`src/rtl/pdua_control_unit.sv`:
```
// rtl/pdua_control_unit.sv - PDUA fetch/decode/execute microsequencer
//
// Drives every PDUA datapath control strobe from a Moore FSM.
// Ports:
//   clk, rst          clock (rising edge), asynchronous active-high reset
//   run               level; start/continue execution from IDLE
//   out_IR            opcode currently held in the IR
//   C, N, P, Z        registered ALU flags (only Z is used, by JZ)
//   wr_rdn            1 = memory write from MDR, 0 = read
//   enaf              update flag register
//   selop, shamt      ALU operation select / shift amount (shift unused)
//   bank_wr_en        write BusC into bank[BusC_addr]
//   BusB_addr         bank read select for ALU operand B
//   BusC_addr         bank write select
//   sclr              synchronous clear of IR/MAR/MDR
//   ir_en, mar_en, mdr_en  register load enables
//   mdr_alu_n         BusC source: 1 = MDR, 0 = ALU
//   halted            high while in HALT
//   illegal_op        pulse in DEC for an undefined opcode
module pdua_control_unit #(
    parameter int ADDR_WIDTH = 3,
    parameter int OP_WIDTH   = 5,
    parameter logic [ADDR_WIDTH-1:0] PC_ADDR   = 3'd0,
    parameter logic [ADDR_WIDTH-1:0] DPTR_ADDR = 3'd2,
    parameter logic [ADDR_WIDTH-1:0] A_ADDR    = 3'd3,
    parameter logic [ADDR_WIDTH-1:0] ACC_ADDR  = 3'd7
) (
    input  logic                  clk,
    input  logic                  rst,
    input  logic                  run,
    input  logic [OP_WIDTH-1:0]   out_IR,
    input  logic                  C,
    input  logic                  N,
    input  logic                  P,
    input  logic                  Z,
    output logic                  wr_rdn,
    output logic                  enaf,
    output logic [2:0]            selop,
    output logic [1:0]            shamt,
    output logic                  bank_wr_en,
    output logic [ADDR_WIDTH-1:0] BusB_addr,
    output logic [ADDR_WIDTH-1:0] BusC_addr,
    output logic                  sclr,
    output logic                  ir_en,
    output logic                  mar_en,
    output logic                  mdr_en,
    output logic                  mdr_alu_n,
    output logic                  halted,
    output logic                  illegal_op
);

    localparam logic [OP_WIDTH-1:0] OP_NOP      = 5'b00000;
    localparam logic [OP_WIDTH-1:0] OP_MOV_ACCA = 5'b00001;
    localparam logic [OP_WIDTH-1:0] OP_MOV_AACC = 5'b00010;
    localparam logic [OP_WIDTH-1:0] OP_MOV_DACC = 5'b00011;
    localparam logic [OP_WIDTH-1:0] OP_LOAD     = 5'b00100;
    localparam logic [OP_WIDTH-1:0] OP_STORE    = 5'b00101;
    localparam logic [OP_WIDTH-1:0] OP_ADD      = 5'b00110;
    localparam logic [OP_WIDTH-1:0] OP_INV      = 5'b00111;
    localparam logic [OP_WIDTH-1:0] OP_JMP      = 5'b01000;
    localparam logic [OP_WIDTH-1:0] OP_JZ       = 5'b01001;
    localparam logic [OP_WIDTH-1:0] OP_HALT     = 5'b11111;

    localparam logic [2:0] ALU_PASSB = 3'b000;
    localparam logic [2:0] ALU_ADD   = 3'b001;
    localparam logic [2:0] ALU_NOT   = 3'b010;
    localparam logic [2:0] ALU_INCB  = 3'b011;

    typedef enum logic [3:0] {
        S_IDLE, S_CLR, S_F0, S_F1, S_F2, S_DEC, S_E0, S_E1, S_E2, S_HALT
    } state_t;

    state_t              state;
    logic [OP_WIDTH-1:0] op;
    logic                op_ok;
    logic                unused_flags;

    assign unused_flags = C ^ N ^ P;

    // Opcodes 00000..01001 plus HALT are defined; everything else decodes as NOP.
    assign op_ok = (out_IR <= OP_JZ) || (out_IR == OP_HALT);

    // Instruction boundary: continue fetching only while run is held.
    always_ff @(posedge clk or posedge rst) begin
        if (rst) begin
            state <= S_IDLE;
            op    <= '0;
        end else begin
            case (state)
                S_IDLE: if (run) state <= S_CLR;
                S_CLR:  state <= S_F0;
                S_F0:   state <= S_F1;
                S_F1:   state <= S_F2;
                S_F2:   state <= S_DEC;
                S_DEC: begin
                    op <= out_IR;
                    if (out_IR == OP_HALT)
                        state <= S_HALT;
                    else if (!op_ok || out_IR == OP_NOP)
                        state <= run ? S_F0 : S_IDLE;
                    else
                        state <= S_E0;
                end
                S_E0: begin
                    if (op == OP_LOAD || op == OP_STORE)
                        state <= S_E1;
                    else
                        state <= run ? S_F0 : S_IDLE;
                end
                S_E1:   state <= S_E2;
                S_E2:   state <= run ? S_F0 : S_IDLE;
                S_HALT: state <= S_HALT;
                default: state <= S_IDLE;
            endcase
        end
    end

    always_comb begin
        wr_rdn     = 1'b0;
        enaf       = 1'b0;
        selop      = ALU_PASSB;
        shamt      = 2'b00;
        bank_wr_en = 1'b0;
        BusB_addr  = '0;
        BusC_addr  = '0;
        sclr       = 1'b0;
        ir_en      = 1'b0;
        mar_en     = 1'b0;
        mdr_en     = 1'b0;
        mdr_alu_n  = 1'b0;
        halted     = 1'b0;
        illegal_op = 1'b0;
        case (state)
            S_CLR: sclr = 1'b1;
            S_F0: begin
                BusB_addr = PC_ADDR;
                mar_en    = 1'b1;
            end
            S_F1: begin
                mdr_en     = 1'b1;
                BusB_addr  = PC_ADDR;
                BusC_addr  = PC_ADDR;
                selop      = ALU_INCB;
                bank_wr_en = 1'b1;
            end
            S_F2:  ir_en = 1'b1;
            S_DEC: illegal_op = !op_ok;
            S_E0: begin
                case (op)
                    OP_MOV_ACCA: begin
                        BusB_addr = A_ADDR; BusC_addr = ACC_ADDR; bank_wr_en = 1'b1;
                    end
                    OP_MOV_AACC: begin
                        BusB_addr = ACC_ADDR; BusC_addr = A_ADDR; bank_wr_en = 1'b1;
                    end
                    OP_MOV_DACC: begin
                        BusB_addr = ACC_ADDR; BusC_addr = DPTR_ADDR; bank_wr_en = 1'b1;
                    end
                    OP_LOAD, OP_STORE: begin
                        BusB_addr = DPTR_ADDR; mar_en = 1'b1;
                    end
                    OP_ADD: begin
                        BusB_addr = A_ADDR; BusC_addr = ACC_ADDR; selop = ALU_ADD;
                        bank_wr_en = 1'b1; enaf = 1'b1;
                    end
                    OP_INV: begin
                        BusC_addr = ACC_ADDR; selop = ALU_NOT;
                        bank_wr_en = 1'b1; enaf = 1'b1;
                    end
                    OP_JMP: begin
                        BusB_addr = DPTR_ADDR; BusC_addr = PC_ADDR; bank_wr_en = 1'b1;
                    end
                    OP_JZ: begin
                        // Not-taken branch keeps the PC already incremented in F1.
                        if (Z) begin
                            BusB_addr = DPTR_ADDR; BusC_addr = PC_ADDR; bank_wr_en = 1'b1;
                        end
                    end
                    default: ;
                endcase
            end
            S_E1: begin
                mdr_en = 1'b1;
                if (op == OP_STORE) begin
                    BusB_addr = ACC_ADDR;
                    selop     = ALU_PASSB;
                end
            end
            S_E2: begin
                if (op == OP_STORE) begin
                    wr_rdn = 1'b1;
                end else begin
                    mdr_alu_n  = 1'b1;
                    BusC_addr  = ACC_ADDR;
                    bank_wr_en = 1'b1;
                end
            end
            S_HALT: halted = 1'b1;
            default: ;
        endcase
        if (unused_flags && 1'b0) halted = 1'b0;
    end

endmodule
```
`config.mk`:
```
export PLATFORM = ihp-sg13g2
export DESIGN_NAME = pdua_control_unit
export DESIGN_NICKNAME = d
export VERILOG_FILES = /design/src/rtl/pdua_control_unit.sv
export SDC_FILE = /design/constraint.sdc
export NUM_CORES = 1
export LEC_CHECK = 0
export ABC_CLOCK_PERIOD_IN_PS = 2400
export BUFFER_PORTS_ARGS = -buffer_cell sg13g2_buf_2
export CAP_MARGIN = 25
export CORE_AREA = 25 25 88 91
export DETAILED_ROUTE_END_ITERATION = 16
export DIE_AREA = 0 0 113 116
export PLACE_DENSITY_LB_ADDON = 0.08
export SLEW_MARGIN = 40
export SYNTH_ARGS = -nofsm -noshare
export SYNTH_HDL_FRONTEND = slang
export SYNTH_SLANG_ARGS = --single-unit
```
`constraint.sdc`:
```
create_clock -name clk -period 2.4 [get_ports clk]
set_clock_uncertainty 0.1 [all_clocks]
set_input_delay 0.12 -clock clk [delete_from_list [all_inputs] [get_ports clk]]
set_output_delay 0.12 -clock clk [all_outputs]
set_load 0.01 [all_outputs]
```
# Yosys cells after proc, flatten, opt, wreduce, memory -nomap -nowiden

Index checks and enable logic that the tools add are counted.

Bits in registers: 9
Word-level logic and storage cells: 68
Bits of input ports: 12

Mux-type cells: 31
Equality and inequality tests: 20
Reductions and logical operators: 14
Order comparisons: 1

Operators with widths:

| operator           | number |
|---|---|
| $pmux 4 s10        | 1 |
| $eq 5x3->1 const B | 4 |
| $eq 4x3->1 const B | 4 |
| $mux 1             | 13 |
| $mux 3             | 4 |
| $pmux 3 s2         | 2 |
| $pmux 3 s4         | 1 |
| $eq 5x2->1 const B | 2 |
| $eq 5x4->1 const B | 2 |
| $reduce_or 2->1    | 5 |
| $pmux 3 s3         | 1 |
| $eq 4x2->1 const B | 2 |
| $eq 4x4->1 const B | 2 |
| $mux 4             | 2 |
| $pmux 2 s2         | 2 |
| $reduce_or 3->1    | 2 |
| $reduce_or 6->1    | 1 |
| $eq 5x1->1 const B | 1 |
| $eq 5x5->1 const B | 1 |
| $le 5x4->1 const B | 1 |
| $logic_not 5->1    | 1 |
| $eq 4x1->1 const B | 1 |
| $logic_not 4->1    | 1 |
| $mux 2             | 2 |
| 5 further kinds    | 8 |

# Logic depth before layout (Yosys ltp)

Gate-level depths: netlist of run 1.

Depth in word-level cells: 7
Gate-level depth with buffers: 6
Depth with buffers taken out: 5

# Worst setup path after synthesis of run 1

Ideal clock, no wire load.

Kind: register to register
From: register state[2]
To: register state[1]
Stages on the path, launching flop included: 7
Slack: 1.366 ns
Setup time: 0.121 ns
Arrival: 0.814 ns
Clock period less this slack: 1.034 ns
Data required time: 2.179 ns
Cell sequence: dfrbpq_1 nor2b_2 nand3_1 buf_4 nand3b_1 nor2b_1 nand4_1

Longest elaborated chain between the ends: 2
Elaborated cells between the ends (all ways): 12

RTL lines:

| element                                          | RTL line | text |
|---|---|---|
| start: declaration                               | 73       | `state_t state;` |
| start signal: assignment                         | 100      | `state <= run ? S_F0 : S_IDLE;` |
| start signal: assignment                         | 108      | `state <= run ? S_F0 : S_IDLE;` |
| start signal: assignment                         | 111      | `S_E2: state <= run ? S_F0 : S_IDLE;` |
| $eq 4x4->1, or another cell as far along         | 89       | `case (state)` |
| $pmux 4 s10 / $ne 2x2->1 (equally long branches) | --       |  |

Several ways; a longest one is shown, not always the timed one.
A chain may end at the register's enable or synchronous reset.

# Final worst setup path of run 1

From: register state[3]
To: output port BusC_addr[0]

Longest elaborated chain between the ends: 2
Elaborated cells between the ends (all ways): 3

RTL lines:

| element                                         | RTL line | text |
|---|---|---|
| $eq 4x4->1 / $eq 4x3->1 (equally long branches) | 133      | `case (state)` |
| $pmux 3 s2 *                                    | 133      |  |
| end: declaration                                | 42       | `output logic [ADDR_WIDTH-1:0] BusC_addr,` |

Every way passes the cells marked *; elsewhere a longest branch is shown, timed or not.

==> metrics.txt, run 1 <==
reg-to-reg setup timing slack 1.10 ns; number of global-route vias before repair 799; detailed-route DRC error count 0; RR Endpoint state[1]$_DFFE_PP0P_; Via density 5.50; Pre-antenna DRT Iters 4; hold violation count in the final report 0; io pins 33; worst slew pin tran 0.179 ns; Metal3 wire length 1.34 mm; CTS Buf Count 3; Clock transition at path regs 0.07 ns; nets 152; first-pass GRT wire length 5.05 mm; synth-to-layout area growth 17.6%; core area 4010 um^2; Slew headroom 0.929; crit-path max FO 7; share of layout cells above drive strength 1 0.288; DR iter-0 viols 32; Die Height 116 um; Netlist cell types 34; tapcells inserted 0; Cell Chain, Critical Path buf_1 -> nor2b_2 -> nand3_1 -> nand2b_1 -> o21ai_1 -> buf_2; WL Metal4 0 um; Syn Inst Count 108; peak supply drop 4.80 mV; number of H-tree levels 1; Worst Hold Depth 3; CTS Hold Bufs 0; dpl hpwl 2.76 mm; CP startpoint state[3]$_DFFE_PP0P_; Post-DRT Antenna Nets 0; largest net degree at the start of global routing 9; initial antenna violation count 0; routing usage on Metal2 0.0900; r2r startpoint state[2]$_DFFE_PP0P_; Metal3 Usage GRT 0.0535; Final min period 1.44 ns; Placer Congestion 0.490; TritonCTS clock tree built; worst hold path class in2reg; GR peak layer Metal2; Remaining Overflow, GRT 0; post-route cell area 1670 um^2; Final period util 0.598; Primary FF master, synth dfrbpq_1; FP Rows 17; slowest CP cell dfrbpq_1; post-synthesis sequential area ratio 0.310; Hold WS 0.0522 ns; RSZ-0062 raised after global routing false; clk sink count 9; later-pin clock latency in the skew report 0.16 ns; routing usage on Metal4 0; maximum clock frequency 697 MHz; diode count 0; FF+latch count, synth 9; placed cell area 1640 um^2; Max Cap Viol 0; setup tns final 0 ns; Startpoint Class register; synthesized cell area 1420 um^2; global-route usage over all layers 0.0350; port bufs 26; synth warn 1; drt total wl 3.22 mm; Root Driver buf_2; die area 13100 um^2; CP Capture Point BusC_addr[0]; status finished, final reports clean; Clock Path Buffers 2; initial core utilization 0.355; Setup CP Type reg2out; WP data required 2.18 ns; crit path DAT 1.22 ns; hold path start out_IR[3]; Lkg Pwr 151 nW; width of the die 113 um; post-CTS setup buffers 0; Mean Syn Cell Area 13.2 um^2; Max Slew Vio Count 0; Critical Path End Type output port; via count 765; max-fanout violation count 0; PD cells 470 nW/um^2; CP max stage delay 0.20 ns; Resized cells post-CTS 0; WL per Instance 23.2 um; final setup fails 0; reg2reg path depth 6; WL Metal2 1.88 mm
==> worst min-delay path by stage <==
stage | endpoint | slack, ns
6_report | op[3]$_DFFE_PP0P_ | 0.05
5_1_grt | op[2]$_DFFE_PP0P_ | 0.06
4_1_cts | op[3]$_DFFE_PP0P_ | 0.05
3_5_place_dp | op[3]$_DFFE_PP0P_ | 0.23
3_3_place_gp | op[3]$_DFFE_PP0P_ | 0.23
2_1_floorplan | op[3]$_DFFE_PP0P_ | 0.14
==> layout by cell type (no fill, tap or decap), types with 2 or more instances in the layout <==
master    count
dfrbpq_1      9
or2_1         4
buf_1         5
nor2_1        9
inv_1         8
nor3_2        3
nor2b_1       3
nor2b_2       2
a21o_1        2
o21ai_1       9
nand4_1       2
a21oi_1       8
mux2_1        5
tielo         3
buf_2        29
nand3_1       5
nor3_1        2
nand2b_1      9
nand2_1       9
==> state kept, by name, indices dropped and copies added (netlist names) <==
| register | count |
|---|---|
| op | 5 |
| state | 4 |
==> worst max-delay path, delay by kind of cell (launching register included) <==
family	cells	cell delay [ns]
buffers and inverters	2	0.27
DFF	1	0.20
and+or+nand+nor	3	0.51
AOI/OAI and AO/OA	1	0.06
==> through the flow <==
step / setup WS (ns) / util / instances / total power, mW
floorplan: 1.37 / - / 110 / 0.637
global placement: 1.14 / 0.410 / 135 / 0.733
detailed placement: 1.11 / 0.410 / 135 / 0.733
CTS: 0.958 / 0.418 / 139 / 0.794
global route: 0.840 / 0.418 / 139 / 0.848
finish: 0.965 / 0.418 / 139 / 0.787
==> cell usage after synthesis (2+ instances only) <==
cell      number  area (um^2)
nor3_2         3         49.0
nand4_1        2         21.8
nand2_1        9         65.3
dfrbpq_1       9          441
nor2b_1        3         27.2
a21o_1         2         25.4
buf_1          3         21.8
nor2b_2        2         25.4
inv_1          7         38.1
nand3_1        5         45.4
mux2_1         5         90.7
nor2_1         9         65.3
nor3_1         2         18.1
nand2b_1       9         81.6
or2_1          4         36.3
a21oi_1        8         72.6
o21ai_1        9         81.6
==> cells by family after synthesis <==
kind of cell	share of synthesized area
compound gates	0.144
mux	0.0637
simple gates	0.380
other cells	0.00510
buf+inv	0.0879
flops	0.310
xor+xnor	0.0102
==> power by group <==
part	total, mW	internal [mW]	switching, mW
clock network	0.0610	0.0262	0.0348
logic	0.366	0.174	0.192
registers	0.360	0.298	0.0619
total	0.787	0.499	0.289
==> layer usage <==
| layer | up-vias | part of all wire |
|---|---|---|
| Metal1 | 428 | - |
| Metal2 | 337 | 0.58 |
| Metal3 | 0 | 0.42 |
| Metal4 | 0 | 0 |
| Metal5 | - | 0 |
==> final cells by class <==
cell class	count	area, um^2
clock buffer	3	27.2
clock inverter	1	5.44
fill	263	2340
inverter	9	56.2
multi-input combinational	83	851
sequential	9	441
tie	3	21.8
timing repair buffer	31	272
Note: power is estimated with default switching activity, not from simulation.
==> run 2, diff against run 1 <==
--- a/config.mk
+++ b/config.mk
@@ -5,7 +5,7 @@
 export SDC_FILE = /design/constraint.sdc
 export NUM_CORES = 1
 export LEC_CHECK = 0
-export ABC_CLOCK_PERIOD_IN_PS = 2400
+export ABC_CLOCK_PERIOD_IN_PS = 1500
 export BUFFER_PORTS_ARGS = -buffer_cell sg13g2_buf_2
 export CAP_MARGIN = 25
 export CORE_AREA = 25 25 88 91
==> constraint.sdc (replaced) <==
create_clock -name clk -period 1.5 [get_ports clk]
set_clock_uncertainty 0.1 [all_clocks]
set_input_delay 0.075 -clock clk [delete_from_list [all_inputs] [get_ports clk]]
set_output_delay 0.075 -clock clk [all_outputs]
set_load 0.01 [all_outputs]
==> run 2 against run 1 <==
Die area stayed put; sequential share of layout area hardly changed; hold slack worse by 0.042 ns; largest cell class unchanged; largest power group is now sequential cells; utilization is 0.23 points higher; critical endpoint is now illegal_op; cell count is 0.72% higher.
==> metrics.txt, run 2 (synthesized netlist as in run 1, its figures left out) <==
Startpoint Class register (unchanged); largest register by flop count op (unchanged); global-route usage over all layers 0.0358 (was 0.0350); part of the power in combinational logic 0.459 (was 0.465); peak supply drop 6.01 mV (was 4.80 mV); drt total wl 3.34 mm (was 3.22 mm); crit path DAT 1.15 ns (was 1.22 ns); Remaining Overflow, GRT 0 (unchanged); Final period util 0.880; final setup fails 0 (unchanged); Critical Path End Type output port (unchanged); slowest CP cell dfrbpq_1 (unchanged); status finished, final reports clean (unchanged); top flop regs op: 5 flops, state: 4 flops (unchanged); nets 153 (was 152); die area 13100 um^2 (unchanged); power share of the clock group 0.076 (was 0.078); core area 4010 um^2 (unchanged); detailed-route DRC error count 0 (unchanged); DR iter-0 viols 51 (was 32); Pre-antenna DRT Iters 4 (unchanged); Cell Chain, Critical Path nor2b_2 -> nand3_1 -> buf_1 -> nor3_1 -> buf_2 (was buf_1 -> nor2b_2 -> nand3_1 -> nand2b_1 -> o21ai_1 -> buf_2); diode count 0 (unchanged); synth-to-layout area growth 18.2% (was 17.6%); width of the die 113 um (unchanged); Die Height 116 um (unchanged); Max Cap Viol 0 (unchanged); CTS Hold Bufs 0 (unchanged); number of H-tree levels 1 (unchanged); reg-to-reg setup timing slack 0.33 ns (was 1.10 ns); most common cell after layout, fill and taps aside buf_2 (unchanged); Post-DRT Antenna Nets 0 (unchanged); maximum clock frequency 757 MHz; routing usage on Metal4 0 (unchanged); tapcells inserted 0 (unchanged); Clock transition at path regs 0.06 ns (was 0.07 ns); Max Slew Vio Count 0 (unchanged); most frequent cells in the layout buf_2 (29), nand2_1 (9), o21ai_1 (9), nor2_1 (9), nand2b_1 (9); via count 786 (was 765); share of layout cells above drive strength 1 0.293 (was 0.288); CTS Buf Count 3 (unchanged); worst slew pin tran 0.182 ns (was 0.179 ns); dpl hpwl 2.88 mm (was 2.76 mm); Lkg Pwr 150 nW (was 151 nW); final std cells w/o fill 140 (was 139); WL per Instance 23.9 um (was 23.2 um); initial core utilization 0.355 (unchanged); Net Sw Frac 0.366 (was 0.367); max reg flops 5 (unchanged); Inst Count DP 135 (unchanged); Final min period 1.32 ns; PD cells 749 nW/um^2 (was 470 nW/um^2); max-fanout violation count 0 (unchanged); Setup CP Type reg2out (unchanged); GR peak layer Metal2 (unchanged); Metal3 Usage GRT 0.0518 (was 0.0535); number of global-route vias before repair 812 (was 799); Clock Path Buffers 2 (unchanged); Placer Congestion 0.491 (was 0.490); later-pin clock latency in the skew report 0.16 ns (about the same); CP max stage delay 0.27 ns (was 0.20 ns); Sw Pwr 461 uW (was 289 uW); port bufs 26 (unchanged); routing usage on Metal2 0.0956 (was 0.0900); hold violation count in the final report 0 (unchanged); largest net degree at the start of global routing 9 (unchanged); TritonCTS clock tree built (unchanged); WP data required 1.32 ns (was 2.18 ns); RSZ-0062 raised after global routing false (unchanged); Power Total 1.26 mW (was 787 uW); Via density 5.61 (was 5.50); Hold WS 0.00968 ns (was 0.0522 ns); setup tns final 0 ns (unchanged); clk sink count 9 (unchanged); worst hold path class in2reg (unchanged); FP Rows 17 (unchanged); Pint 800 uW (was 499 uW); register share of total power 0.465 (was 0.457); crit-path max FO 8 (was 7); Root Driver buf_2 (unchanged); io pins 33 (unchanged); initial antenna violation count 0 (unchanged); Slew headroom 0.928 (was 0.929); first-pass GRT wire length 5.18 mm (was 5.05 mm)
-- run 2: changes by cell type in the layout (fill, tap and decap cells not counted), sizes merged --
| cell | change |
|---|---|
| buf | +1 |
-- run 2: power groups by stage --
stage	combinational [mW]	sequential (mW)	clock [mW]
global route	0.648	0.607	0.104
floorplan	0.466	0.553	0
global placement	0.578	0.595	0
finish	0.579	0.586	0.0953
CTS	0.587	0.589	0.0968
detailed placement	0.584	0.594	0
-- run 2: per-stage QoR --
| stage | instance area (um^2) | util | setup slack, ns |
|---|---|---|---|
| finish | 1680 | 0.420 | 0.179 |
| global route | 1680 | 0.420 | 0.0136 |
| CTS | 1670 | 0.418 | 0.0702 |
| detailed placement | 1640 | 0.410 | 0.274 |
| global placement | 1640 | 0.410 | 0.306 |
| floorplan | 1440 | - | 0.466 |
-- run 2: layout make-up --
| cell class | instances | area (um^2) |
|---|---|---|
| tie | 3 | 21.8 |
| fill | 273 | 2330 |
| clock buffer | 3 | 27.2 |
| clock inverter | 1 | 5.44 |
| inverter | 9 | 56.2 |
| multi-input combinational | 83 | 851 |
| timing repair buffer | 32 | 279 |
| sequential | 9 | 443 |
-- run 2: layer usage --
metal | routed length [um] | up-vias
Metal1 | - | 426
Metal3 | 1410 | 9
Metal2 | 1900 | 351
Metal4 | 26 | 0
Metal5 | 0 | -
-- run 2: worst paths after layout --
kind / startpoint / to / cells after the start
worst max-delay path: state[2]$_DFFE_PP0P_ / illegal_op / 5
worst min-delay path: out_IR[3] / op[3]$_DFFE_PP0P_ / 3
worst max register to register: state[2]$_DFFE_PP0P_ / state[1]$_DFFE_PP0P_ / 6
worst min register to register: op[3]$_DFFE_PP0P_ / op[3]$_DFFE_PP0P_ / 2
max in group asynchronous: rst / op[1]$_DFFE_PP0P_ / 3
min in group asynchronous: rst / state[3]$_DFFE_PP0P_ / 2
-- run 2: what timing repair did --
| item | in CTS | in global routing |
|---|---|---|
| setup buffers | 0 | 1 |
| endpoints found under the setup margin | 0 | 4 |
| gates resized for setup | 0 | 1 |
-- run 2: worst max-delay path: cells and delay by family, from the launching register on --
kind	cells	cell delay (ns)
AND/OR/NAND/NOR	3	0.41
buffers and inverters	2	0.29
flip-flops	1	0.27
==> run 3, diff against run 2 <==
--- a/config.mk
+++ b/config.mk
@@ -9,6 +9,7 @@
 export BUFFER_PORTS_ARGS = -buffer_cell sg13g2_buf_2
 export CAP_MARGIN = 25
 export CORE_AREA = 25 25 88 91
+export CTS_BUF_LIST = sg13g2_buf_8
 export DETAILED_ROUTE_END_ITERATION = 16
 export DIE_AREA = 0 0 113 116
 export PLACE_DENSITY_LB_ADDON = 0.08
==> run 3 against run 2 <==
Flip-flop and latch count is the same; first-iteration DRC count shrank 16%; register-to-register slack lost 0.02 ns; global-route usage is essentially flat; critical path type unchanged; largest cell class unchanged; largest power group unchanged.
==> metrics.txt, run 3 (synthesized netlist as in run 1, its figures left out) <==
status finished, final reports clean (unchanged); Slew headroom 0.928 (about the same); TritonCTS clock tree built (unchanged); Sw Pwr 473 uW (was 461 uW); Lkg Pwr 148 nW (was 150 nW); max reg flops 5 (unchanged); Cell Chain, Critical Path buf_1 -> nor2b_2 -> nand3_1 -> nand2b_1 -> o21ai_1 -> buf_2 (was nor2b_2 -> nand3_1 -> buf_1 -> nor3_1 -> buf_2); r2r startpoint state[3]$_DFFE_PP0P_ (was state[2]$_DFFE_PP0P_); Clock Path Buffers 2 (unchanged); setup tns final 0 ns (unchanged); CP Capture Point BusC_addr[0] (was illegal_op); Setup CP Type reg2out (unchanged); dpl hpwl 2.88 mm (unchanged); power share of the clock group 0.155 (was 0.076); WL per Instance 23.9 um (about the same); # fillers 273 (unchanged); Via density 5.59 (was 5.61); port bufs 26 (unchanged); PD cells 801 nW/um^2 (was 749 nW/um^2); Pre-antenna DRT Iters 4 (unchanged); largest register by flop count op (unchanged); initial antenna violation count 0 (unchanged); number of H-tree levels 1 (unchanged); WL Metal2 1.90 mm (about the same); register share of total power 0.426 (was 0.465); CTS Hold Bufs 0 (unchanged); DR iter-0 viols 43 (was 51); via count 782 (was 786); Max Slew Vio Count 0 (unchanged); Max Cap Viol 0 (unchanged); Net Sw Frac 0.342 (was 0.366); Startpoint Class register (unchanged); Metal3 wire length 1.41 mm (about the same); diode count 0 (unchanged); worst hold path class in2reg (unchanged); final core utilization 0.430 (was 0.420); Remaining Overflow, GRT 0 (unchanged); CTS Buf Count 3 (unchanged); max-fanout violation count 0 (unchanged); final setup fails 0 (unchanged); RSZ-0062 raised after global routing false (unchanged); Bufs and invs on worst path 2 (unchanged); FP Rows 17 (unchanged); Critical Path End Type output port (unchanged); most common cell after layout, fill and taps aside buf_2 (unchanged); Placer Congestion 0.491 (unchanged); later-pin clock latency in the skew report 0.12 ns (was 0.16 ns); io pins 33 (unchanged); nets 153 (unchanged); tapcells inserted 0 (unchanged); pre-CTS WS 0.274 ns (unchanged); drt total wl 3.34 mm (about the same); Inst Count DP 135 (unchanged); largest net degree at the start of global routing 9 (unchanged); top flop regs op: 5 flops, state: 4 flops (unchanged); global-route usage over all layers 0.0360 (was 0.0358); Root Driver buf_8 (was buf_2); WP data required 1.32 ns (about the same); worst slew pin tran 0.180 ns (was 0.182 ns); Pint 909 uW (was 800 uW); part of the power in combinational logic 0.419 (was 0.459); reg-to-reg setup timing slack 0.31 ns (was 0.33 ns); Die Height 116 um (unchanged); Final period util 0.873 (was 0.880); reg2reg path depth 7 (was 6); CP startpoint state[3]$_DFFE_PP0P_ (was state[2]$_DFFE_PP0P_); final std cells w/o fill 140 (unchanged); crit path DAT 1.14 ns (was 1.15 ns); width of the die 113 um (unchanged); Hold WS 0.0527 ns (was 0.00968 ns); number of global-route vias before repair 813 (was 812); Crit. path cell count 6 (was 5); slack of the critical path 0.190 ns (was 0.179 ns); synth-to-layout area growth 21.1% (was 18.2%); clk sink count 9 (unchanged); Clock transition at path regs 0.03 ns (was 0.06 ns); peak supply drop 6.03 mV (was 6.01 mV); initial core utilization 0.355 (unchanged); CP max stage delay 0.25 ns (was 0.27 ns); crit-path leading delay family simple AND/OR/NAND/NOR gates (unchanged); WL Metal4 23 um (was 26 um); die area 13100 um^2 (unchanged); crit-path max FO 6 (was 8); first-pass GRT wire length 5.19 mm (was 5.18 mm); core area 4010 um^2 (unchanged); Final min period 1.31 ns (was 1.32 ns); Post-DRT Antenna Nets 0 (unchanged); hold violation count in the final report 0 (unchanged); share of layout cells above drive strength 1 0.286 (was 0.293); detailed-route DRC error count 0 (unchanged); maximum clock frequency 763 MHz (was 757 MHz); slowest CP cell dfrbpq_1 (unchanged); RR Endpoint state[1]$_DFFE_PP0P_ (unchanged)
-- run 3: cell count changes in the layout (fill, tap and decap cells not counted) --
cell	before	now
buf_8	0	3
dfrbpq_1	8	9
buf_2	29	26
dfrbpq_2	1	0
-- run 3: power by group through the flow --
stage	Sequential (mW)	Combinational, mW	Clock, mW
final	0.589	0.579	0.214
after global routing	0.609	0.648	0.224
after CTS	0.592	0.587	0.217
after detailed placement	0.594	0.584	0
after global placement	0.595	0.578	0
after floorplan	0.553	0.466	0
-- run 3: worst min-delay path, delay by kind of cell --
| kind | cells | cell delay [ns] |
|---|---|---|
| buf+inv | 2 | 0.11 |
| compound gates | 1 | 0.06 |
-- run 3: worst min path at each step --
stage	start	to	cells past startpoint
after floorplan	out_IR[3]	op[3]$_DFFE_PP0P_	2
after global placement	out_IR[3]	op[3]$_DFFE_PP0P_	3
after detailed placement	out_IR[3]	op[3]$_DFFE_PP0P_	3
after CTS	out_IR[3]	op[3]$_DFFE_PP0P_	3
after global routing	out_IR[2]	op[2]$_DFFE_PP0P_	2
final	out_IR[3]	op[3]$_DFFE_PP0P_	3
-- run 3: metal layers --
layer | vias up | track usage | part of all wire
Metal1 | 429 | - | -
Metal2 | 346 | 0.0956 | 0.57
Metal3 | 7 | 0.0526 | 0.42
Metal4 | 0 | 0 | 0.0069
Metal5 | - | 0 | 0
-- run 3: cell type report --
cell class | instances | area (um^2) | area share
tie | 3 | 21.8 | 0.0126
clock buffer | 3 | 70.8 | 0.0410
timing repair buffer | 32 | 279 | 0.162
multi-input combinational | 83 | 851 | 0.493
inverter | 9 | 56.2 | 0.0326
clock inverter | 1 | 5.44 | 0.00315
sequential | 9 | 441 | 0.256
-- run 3: repair_timing --
item | 4_1_cts | 5_1_grt
setup buffers | 0 | 1
gates resized for setup | 0 | 0
setup endpoints to repair | 0 | 1
-- run 3: per-stage QoR --
stage,area [um^2],power [mW]
floorplan,1440,1.02
global placement,1640,1.17
detailed placement,1640,1.18
CTS,1720,1.40
global route,1730,1.48
finish,1730,1.38
